### config.mk
export PLATFORM = asap7
export DESIGN_NAME = gf163_reduce
export DESIGN_NICKNAME = d
export VERILOG_FILES = /design/src/rtl/gf163_pkg.sv /design/src/rtl/gf163_fold.sv /design/src/rtl/gf163_reduce.sv
export SDC_FILE = /design/constraint.sdc
export NUM_CORES = 1
export LEC_CHECK = 0
export BUFFER_PORTS_ARGS = -buffer_cell BUFx2_ASAP7_75t_R
export CAP_MARGIN = 20
export CORE_UTILIZATION = 38
export CORNER = TC
export DETAILED_ROUTE_END_ITERATION = 8
export HOLD_SLACK_MARGIN = 8.0
export SLEW_MARGIN = 0
export SYNTH_ARGS = -nofsm -noshare
export SYNTH_HDL_FRONTEND = slang
export SYNTH_SLANG_ARGS = --single-unit
export TNS_END_PERCENT = 5
### constraint.sdc
# times in ps, capacitances in fF
create_clock -name clk -period 600 [get_ports clk]
set_input_delay 120 -clock clk [delete_from_list [all_inputs] [get_ports clk]]
set_output_delay 120 -clock clk [all_outputs]
set_load 10 [all_outputs]
### src/rtl/gf163_pkg.sv
// Shared constants, reduction taps and FSM encoding for the B-163/K-163 reduction stage.
// f(x) = x^163 + x^7 + x^6 + x^3 + 1, so x^163 folds back onto taps {0,3,6,7}.
package gf163_pkg;

  localparam int M       = 163;
  localparam int PROD_W  = 2 * M - 1;  // 325
  localparam int NTAPS   = 4;
  localparam int MAX_TAP = 7;

  localparam int unsigned TAPS [NTAPS] = '{0, 3, 6, 7};

  // After the first fold the highest possible degree is (PROD_W-1-M) + MAX_TAP = 168.
  localparam int FOLD1_W = PROD_W - M + MAX_TAP;  // 169
  localparam int FOLD2_H = FOLD1_W - M;           // 6

  typedef enum logic [1:0] {
    IDLE  = 2'd0,
    FOLD1 = 2'd1,
    FOLD2 = 2'd2,
    HOLD  = 2'd3
  } state_t;

endpackage

### src/rtl/gf163_fold.sv
// One combinational reduction fold: res = lo ^ hi * (1 + x^3 + x^6 + x^7) over GF(2).
// Output is wide enough to hold both lo and the highest shifted copy of hi.
module gf163_fold
  import gf163_pkg::*;
#(
  parameter int HI_W  = 162,
  parameter int LO_W  = 163,
  parameter int OUT_W = (LO_W > HI_W + MAX_TAP) ? LO_W : HI_W + MAX_TAP
) (
  input  logic [HI_W-1:0]  hi,
  input  logic [LO_W-1:0]  lo,
  output logic [OUT_W-1:0] res
);

  logic [OUT_W-1:0] term [NTAPS];
  logic [OUT_W-1:0] sum;

  // One shifted copy of hi per nonzero coefficient of the reduction polynomial tail.
  for (genvar gi = 0; gi < NTAPS; gi++) begin : g_tap
    assign term[gi] = OUT_W'(hi) << TAPS[gi];
  end

  always_comb begin
    sum = OUT_W'(lo);
    for (int t = 0; t < NTAPS; t++) begin
      sum = sum ^ term[t];
    end
  end

  assign res = sum;

endmodule

### src/rtl/gf163_reduce.sv
// Sequential reduction of a 325-bit GF(2) product modulo x^163+x^7+x^6+x^3+1.
// Two folds, one per cycle, with valid/ready handshakes on both sides.
module gf163_reduce
  import gf163_pkg::*;
(
  input  logic              clk,
  input  logic              rst,
  input  logic              in_valid,
  output logic              in_ready,
  input  logic [PROD_W-1:0] in_prod,
  output logic              out_valid,
  input  logic              out_ready,
  output logic [M-1:0]      out_res
);

  state_t             state_reg, state_next;
  logic [PROD_W-1:0]  acc_reg;
  logic [M-1:0]       res_reg;
  logic               out_valid_reg;

  logic [FOLD1_W-1:0] fold1_res;
  logic [M-1:0]       fold2_res;

  // Both folds read the accumulator continuously; the state decides which result is kept.
  gf163_fold #(
    .HI_W (PROD_W - M),
    .LO_W (M)
  ) u_fold1 (
    .hi  (acc_reg[PROD_W-1:M]),
    .lo  (acc_reg[M-1:0]),
    .res (fold1_res)
  );

  gf163_fold #(
    .HI_W (FOLD2_H),
    .LO_W (M)
  ) u_fold2 (
    .hi  (acc_reg[FOLD1_W-1:M]),
    .lo  (acc_reg[M-1:0]),
    .res (fold2_res)
  );

  always_comb begin
    state_next = state_reg;
    case (state_reg)
      IDLE:    if (in_valid) state_next = FOLD1;
      FOLD1:   state_next = FOLD2;
      FOLD2:   state_next = HOLD;
      HOLD:    if (out_ready) state_next = IDLE;
      default: state_next = IDLE;
    endcase
  end

  always_ff @(posedge clk) begin
    if (rst) begin
      state_reg     <= IDLE;
      acc_reg       <= '0;
      res_reg       <= '0;
      out_valid_reg <= 1'b0;
    end else begin
      state_reg <= state_next;
      case (state_reg)
        IDLE: begin
          if (in_valid) acc_reg <= in_prod;
        end
        FOLD1: begin
          // Degree now at most 168; clear everything above it.
          acc_reg <= {{(PROD_W - FOLD1_W){1'b0}}, fold1_res};
        end
        FOLD2: begin
          res_reg       <= fold2_res;
          out_valid_reg <= 1'b1;
        end
        HOLD: begin
          if (out_ready) out_valid_reg <= 1'b0;
        end
        default: ;
      endcase
    end
  end

  assign in_ready  = (state_reg == IDLE);
  assign out_valid = out_valid_reg;
  assign out_res   = res_reg;

endmodule

# After elaboration in Yosys (flattened, before gate mapping)

Cells that the tools add are included.
W data, S select, Z words.

Equality and inequality tests: 5
Mux-type cells: 7
Bitwise logic cells: 8
Reductions and logical operators: 6

Operator list:

| kind                 | number |
|---|---|
| $pmux W325 S2        | 1 |
| $mux W325            | 1 |
| $xor A169 B165 Y169  | 1 |
| $xor A169 B168 Y169  | 1 |
| $xor A169 B169 Y169  | 1 |
| $xor A163 B12 Y163   | 1 |
| $xor A163 B13 Y163   | 1 |
| $xor A163 B162 Y163  | 1 |
| $xor A163 B6 Y163    | 1 |
| $xor A163 B9 Y163    | 1 |
| $pmux W2 S4          | 1 |
| $reduce_and A2 Y1    | 3 |
| $eq A2 B2 Y1 const B | 2 |
| $mux W2              | 2 |
| $ne A2 B2 Y1 const B | 2 |
| $reduce_bool A2 Y1   | 2 |
| $eq A2 B1 Y1 const B | 1 |
| $logic_not A2 Y1     | 1 |
| $pmux W1 S2          | 1 |
| $mux W1              | 1 |

Flip-flop bits (word level): 491
Input port bits: 329
Output and inout port bits: 165
Word-level logic and storage cells: 30

# Longest topological paths before layout

Gate-level depths: netlist of run 1.

Depth in word-level cells: 5
Gate-level depth with buffers: 8
Depth with buffers taken out: 4

# Hierarchy

A second synthesis of run 1 with hierarchy kept.

Cell total of the unflattened synthesis: 3285
Area total of the unflattened synthesis: 424.409 um2

Modules (own cells, without submodules):

| module               | instances | cells each | area an instance (um2) | sequential area each (um2) |
|---|---|---|---|---|
| gf163_reduce         | 1         | 2542       | 312.260                | 143.176 |
| gf163_fold (u_fold1) | 1         | 572        | 97.657                 | 0.000 |
| gf163_fold (u_fold2) | 1         | 171        | 14.493                 | 0.000 |

# Worst setup path after synthesis of run 1

OpenSTA, ideal clock, no wires.

Path type: register to output
Start: register state_reg[1]
End: output port in_ready
Data arrival time: 179.8 ps
Required time: 480.0 ps
Path slack: 300.2 ps
Stages on the path, launching flop included: 5
Path buffers: 3
Cells stage by stage: DFFHQNx1 > BUFx6f > AND2x2 > BUFx2 > BUFx3

Longest elaborated chain between the ends: 1

RTL lines:

| item                     | RTL line           | text |
|---|---|---|
| start: declaration       | gf163_reduce.sv:16 | `state_t state_reg, state_next;` |
| start signal: assignment | gf163_reduce.sv:61 | `state_reg <= state_next;` |
| $logic_not A2 Y1         | gf163_reduce.sv:82 | `assign in_ready = (state_reg == IDLE);` |
| end: declaration         | gf163_reduce.sv:9  | `output logic in_ready,` |

Every way passes these cells.

# Worst setup path after layout of run 1

Start: register state_reg[1]
End: register acc_reg[34]

Longest elaborated chain between the ends: 3
Elaborated cells between the ends (all ways): 6
Classes of those cells: eq/ne (2); mux (1); reduce/logical (3)

RTL lines:

| item                                                                | RTL line           | text |
|---|---|---|
| $eq A2 B1 Y1 or $logic_not A2 Y1 (tied branches)                    | gf163_reduce.sv:62 | `case (state_reg)` |
| $reduce_bool A2 Y1 (no source line) or $ne A2 B2 Y1 (tied branches) | --                 |  |
| $reduce_and A2 Y1 (no source line)                                  | --                 |  |
| end signal: assignment                                              | gf163_reduce.sv:64 | `if (in_valid) acc_reg <= in_prod;` |
| end signal: assignment                                              | gf163_reduce.sv:68 | `acc_reg <= {{(PROD_W - FOLD1_W){1'b0}}, fold1_res};` |
| end: declaration                                                    | gf163_reduce.sv:17 | `logic [PROD_W-1:0] acc_reg;` |

Several ways; a longest one is shown, not always the timed one.
A chain may end at the register's enable or synchronous reset.

==> results of run 1 <==
critical path: cells and delay by family, from the launching register on:
family          cells  cell delay [ps]
compound gates      3              175
buf+inv             2              112
flops               1               92
layout make-up:
| cell class | instances | area share |
|---|---|---|
| multi-input combinational | 1874 | 0.493 |
| timing repair buffer | 537 | 0.0916 |
| inverter | 492 | 0.0481 |
| sequential | 491 | 0.317 |
| clock inverter | 8 | 0.00294 |
| clock buffer | 47 | 0.0276 |
| tap | 303 | 0.0196 |
routing by layer:
layer,vias to the layer above,share of wire,track usage
M3,1574,0.46,0.197
M4,375,0.077,0.0242
M5,6,0.054,0.0335
M2,16300,0.40,0.242
M7,-,0,0
M6,2,0.00093,0.000907
M1,11300,-,-
synth_stat cells, drive strengths merged:
cell type    n
DFFHQN     491
XNOR2      408
NOR3         1
AO32       301
AND2       305
AOI21       10
AND3        13
OR2          5
AO21       278
NAND2       19
OAI21      147
AO221        8
AO33         1
AOI211       5
NAND3        2
XOR2        14
AO22       148
OA21         1
OA211      169
BUF        267
AO31         1
OR3         32
AOI221       6
INV        492
how the worst max path moves through the flow:
stage / from / endpoint / slack [ps] / cells past startpoint
finish: state_reg[1] / acc_reg[34] / 19 / 5
floorplan: state_reg[1] / in_ready / 300 / 4
global route: state_reg[0] / in_ready / 129 / 2
CTS: state_reg[1] / in_ready / 131 / 2
global placement: rst / acc_reg[83] / 81 / 6
detailed placement: rst / acc_reg[82] / 76 / 6
stage by stage:
| stage | util | power [W] | hold slack [ps] |
|---|---|---|---|
| final | 0.422 | 0.00298 | 49.9 |
| after global routing | 0.422 | 0.00307 | 41.4 |
| after CTS | 0.421 | 0.00300 | 37.6 |
| after detailed placement | 0.408 | 0.00220 | 63.1 |
| after global placement | 0.408 | 0.00220 | 63.3 |
| after floorplan | - | 0.00206 | 61.0 |
logic make-up after synthesis:
logic type             count (synthesis)  share of synthesized area
AO/OA/AOI/OAI                       1075                      0.297
buffers and inverters                759                      0.107
flip-flops                           491                      0.350
XOR/XNOR                             422                      0.165
AND/OR/NAND/NOR                      377                     0.0811
power breakdown:
| group | switching (W) | internal [W] | total (W) |
|---|---|---|---|
| combinational | 0.000511 | 0.000476 | 0.000987 |
| clock | 0.000371 | 0.000441 | 0.000812 |
| sequential | 0.0000603 | 0.00112 | 0.00119 |
| total | 0.000942 | 0.00204 | 0.00298 |
==> flow_summary.toml, run 1 <==
[run_status]
status = "complete, but fails checks"
violations = "slew limit"

[finish]
multi_input_area_sq_um = 223
drive_above_1_share = 0.458
stdcell_count = 3752
n_fill_cell = 5261
finalNetCount = 3755
fin_area_sq_um = 452
insertedDiodeCount = 0
layout.area.seq_sq_um = 143
synthToLayoutAreaGrowth_pct = 10.3
largest_register_ffs = 325
final_common_cell = "BUFx2"
layout_common_cells = "494 x BUFx2, 489 x INVx1, 489 x DFFHQNx1"

[die]
num_rows = 121
fp.dieW_um = 34.8
die-area_sq_mm = 0.00121
io_pins = 494
dieHeight_um = 34.8
core_area_sq_mm = 0.00107
start_util = 0.382

[clocking]
clock_sinks = 491
cts_resized = 0
clk_pin_slew_ps = 17
cts_hold_buf = 0
post-cts-setup-buffer-count = 0
cts_root_buf = "BUFx8"
cts_tree = "done"
cts_buffers = 30
clk_path_buf_depth = 3
worstSkewPairLatency_ps = 108
h-tree-depth = 1

[place]
place.gp.congestion = 0.555
io_buffer_count = 493
placedCellCount = 3696
placed_area_sq_um = 437
dp_slack_ps = 76.4
dp_hpwl_um = 7430

[timing]
min_period_over_period = 0.969
fin_tns_setup_ps = 0
maxSlewHeadroom = -0.876
rsz0062_at_grt = "no"
slew_viol_final = 170
setup_slack_ps = 18.7
post-route-min-period_ps = 581
worstMarginPinSlew_ps = 600
finalHoldViolCount = 0
fmax_mhz = 1720
setup_viol = 0
finClkSkew_ps = 11.2

[routing]
routed-via-count = 29600
wl_um = 10700
wl_m2_um = 4340
route.m4.wl_um = 821
dr.pass1.iters = 4
wl_per_cell_um = 2.86
viasPerCell = 7.88
final_antenna_net_count = 0
drt_iter0_markers = 779
drc = 0
route.m3.wl_um = 4980

[setup_path]
crit_path_top_delay_cell = "AO32x1"
reg2regPathDepth = 5
required_ps = 693
slowest_delay_ps = 112
r2r-end = "acc_reg[34]"
criticalPathCategory = "flip-flop to flip-flop"
start_kind = "flip-flop"
regToRegStartpoint = "state_reg[1]"
crit_fanout = 159
cp.arrival_ps = 674
ff2ff_setup_slack_ps = 19
crit_path_end_kind = "flip-flop"
cp_cell_sequence = "BUFx3 -> OAI21x1 -> BUFx10 -> AO32x1 -> AO22x1"

[synth]
yosysTopAreaCellShare = 0.350
syn_avg_cell_area_sq_um = 0.131
synth_top_cell_by_area = "DFFHQNx1"
yosysWarnings = 1
syn_nets = 3453
synth_area_leaders = "DFFHQNx1 35%, XNOR2x2 16%, AO32x1 8.6%"
synth_cell_types = 31
ys_ff_latch = 491
synth_area_sq_um = 410
ys_seq_area_frac = 0.350
syn_inst = 3124

[power]
peakVddDrop_uv = 4520
cellLeakagePower_nw = 392
powerDensity_mw_per_mm2 = 6610

[global_routing]
grt_max_degree = 178
grt_pass1_vias = 26300
grt_pass1_wl_um = 15700
grt_remaining_overflow = 0
grtUsageTotal = 0.102

[min_path]
whs_endpoint = "state_reg[0]"
holdCritStartpoint = "out_ready"
min_path_type = "input pin to flip-flop"
min_path_cells = 3

[job]
cap_violations = 0
Power figures use the tool's default switching activity.
==> run 2, diff against run 1 <==
SLEW_MARGIN = default   (was 0)
SYNTH_HIERARCHICAL = 1   (was default)
SYNTH_MINIMUM_KEEP_SIZE = 0   (was default)
==> run 2 against run 1 <==
The flow now finishes without violations. Die area grew 3.4%. Non-clock buffer count grew 1. Area after synthesis increased by 3.6%. Sequential share of layout area fell by 0.64 points. Hold slack lost 12 ps. Sequential power down 3%. Critical path type is now flip-flop to output pin. Largest power group unchanged.
==> flow_summary.toml, run 2 <==
[place]
placedCellCount = 3746
place.gp.congestion = 0.582
placed_area_sq_um = 447
io_buffer_count = 493
dp_hpwl_um = 7480

[setup_path]
crit_path_end_kind = "output pin"
cp.arrival_ps = 384
criticalPathCategory = "flip-flop to output pin"
crit_fanout = 91
required_ps = 480
start_kind = "flip-flop"

[clocking]
clock_sinks = 491
cts_hold_buf = 0
cts_resized = 0
cts_root_buf = "BUFx8"
cts_buffers = 30
worstSkewPairLatency_ps = 108
post-cts-setup-buffer-count = 0
cts_tree = "done"
clk_pin_slew_ps = 17
h-tree-depth = 1
clk_path_buf_depth = 3

[synth]
synth_comb_area_leader = "XOR/XNOR gates"
syn_inst = 3285
yosysTopAreaCellShare = 0.337
ys.flop_type = "DFFHQNx1"
synthArstFlopShare = 0
ys_seq_area_frac = 0.337
synth_top_cell_by_area = "DFFHQNx1"
syn_avg_cell_area_sq_um = 0.129
yosys.area_share.simple = 0.103
synth_cell_types = 18
syn_nets = 3614
synth_xor_area_frac = 0.238
synthAdderAreaFrac = 0
synth_area_leaders = "DFFHQNx1 34%, XNOR2x1 17%, OA211x2 9.1%"
synth_compound_area_frac = 0.204
ys_ff_latch = 491
yosysWarnings = 34
ys_top_cells_by_count = "491 x DFFHQNx1, 491 x INVx1, 423 x XNOR2x1"
synth_area_sq_um = 424

[routing]
final_antenna_net_count = 0
drt_iter0_markers = 726
wl_per_cell_um = 2.77
route.m3.wl_um = 4870
viasPerCell = 7.23
wl_m2_um = 4120
routed-via-count = 27500
wl_um = 10500
dr.pass1.iters = 4
route.m4.wl_um = 989
drc = 0

[die]
io_pins = 494
start_util = 0.383
num_rows = 123
dieHeight_um = 35.4
die-area_sq_mm = 0.00125
fp.dieW_um = 35.4
core_area_sq_mm = 0.00111

[timing]
finalHoldViolCount = 0
rsz0062_at_grt = "no"
finClkSkew_ps = 11.7
worstMarginPinSlew_ps = 286
post-route-min-period_ps = 504
min_period_over_period = 0.841
fmax_mhz = 1980
fin_tns_setup_ps = 0
maxSlewHeadroom = 0.107
setup_viol = 0
slew_viol_final = 0

[finish]
fin_area_sq_um = 461
synthToLayoutAreaGrowth_pct = 8.57
finalNetCount = 3800
drive_above_1_share = 0.407
layout_common_cells = "494 x BUFx2, 490 x DFFHQNx1, 489 x INVx1"
insertedDiodeCount = 0
stdcell_count = 3803
layout.area.seq_sq_um = 143
largest_register_ffs = 325
multi_input_area_sq_um = 232
n_fill_cell = 5455
final_common_cell = "BUFx2"

[global_routing]
grt_max_degree = 158
grt_pass1_vias = 24500
grt_remaining_overflow = 0
grtUsageTotal = 0.0979
grt_pass1_wl_um = 15400

[power]
power_w = 0.00310
powerDensity_mw_per_mm2 = 6730
cellLeakagePower_nw = 394
peakVddDrop_uv = 2880

[min_path]
min_path_type = "input pin to flip-flop"

[job]
cap_violations = 0

[run_status]
status = "completed"
[run 2: cell count changes in the layout (fill, tap and decap cells not counted), sizes merged, moves of 8 or more]
cell   change
XNOR2    +169
AO21      +56
OR3       -32
AOI21      -8
NAND2    +153
AO32     -145
AO221      -8
OA211    +163
AND2      +22
OAI21    -146
AO22     -148
AND3      -12
[run 2: cell type report]
class,count,share of cell area
clock buffer,46,0.0264
clock inverter,10,0.00310
inverter,492,0.0469
multi-input combinational,1918,0.502
sequential,491,0.311
tap,308,0.0195
timing repair buffer,538,0.0909
[run 2: final timing paths]
kind / from / to / slack [ps] / cells past startpoint
max: state_reg[0] / in_ready / 96 / 3
min: rst / state_reg[0] / 38 / 2
max reg2reg: state_reg[0] / acc_reg[244] / 124 / 6
min reg2reg: out_valid / out_valid / 67 / 2
[run 2: per-layer routing]
layer | vias up | GRT usage | part of all wire
M7 | - | 0 | 0
M6 | 0 | 0 | 0
M5 | 2 | 0.0298 | 0.052
M4 | 356 | 0.0296 | 0.094
M3 | 1569 | 0.190 | 0.46
M2 | 15400 | 0.230 | 0.39
M1 | 10200 | - | -
[run 2: power breakdown]
part | switching, W | internal [W]
combinational | 0.000585 | 0.000552
clock | 0.000382 | 0.000433
sequential | 0.0000437 | 0.00111
total | 0.00101 | 0.00209
[run 2: critical path, cell delays in order (launching register included)]
cell	delay, ps
DFFHQNx3	100
BUFx6f	48
AND2x2	56
BUFx2	39
[run 2: cells by family (layout without fill, tap and decap cells)]
group | Yosys count | in the layout
compound gates | 825 | 825
xor+xnor | 592 | 592
buf+inv | 876 | 1086
flops | 491 | 491
simple gates | 501 | 501
[run 2: through the flow]
| stage | hold slack [ps] | util | setup slack (ps) |
|---|---|---|---|
| 6_report | 37.5 | 0.416 | 95.7 |
| 3_3_place_gp | 66.6 | 0.403 | 177 |
| 2_1_floorplan | 63.3 | - | 302 |
| 5_1_grt | 28.8 | 0.416 | 71.4 |
| 4_1_cts | 29.7 | 0.415 | 96.9 |
| 3_5_place_dp | 66.8 | 0.403 | 172 |
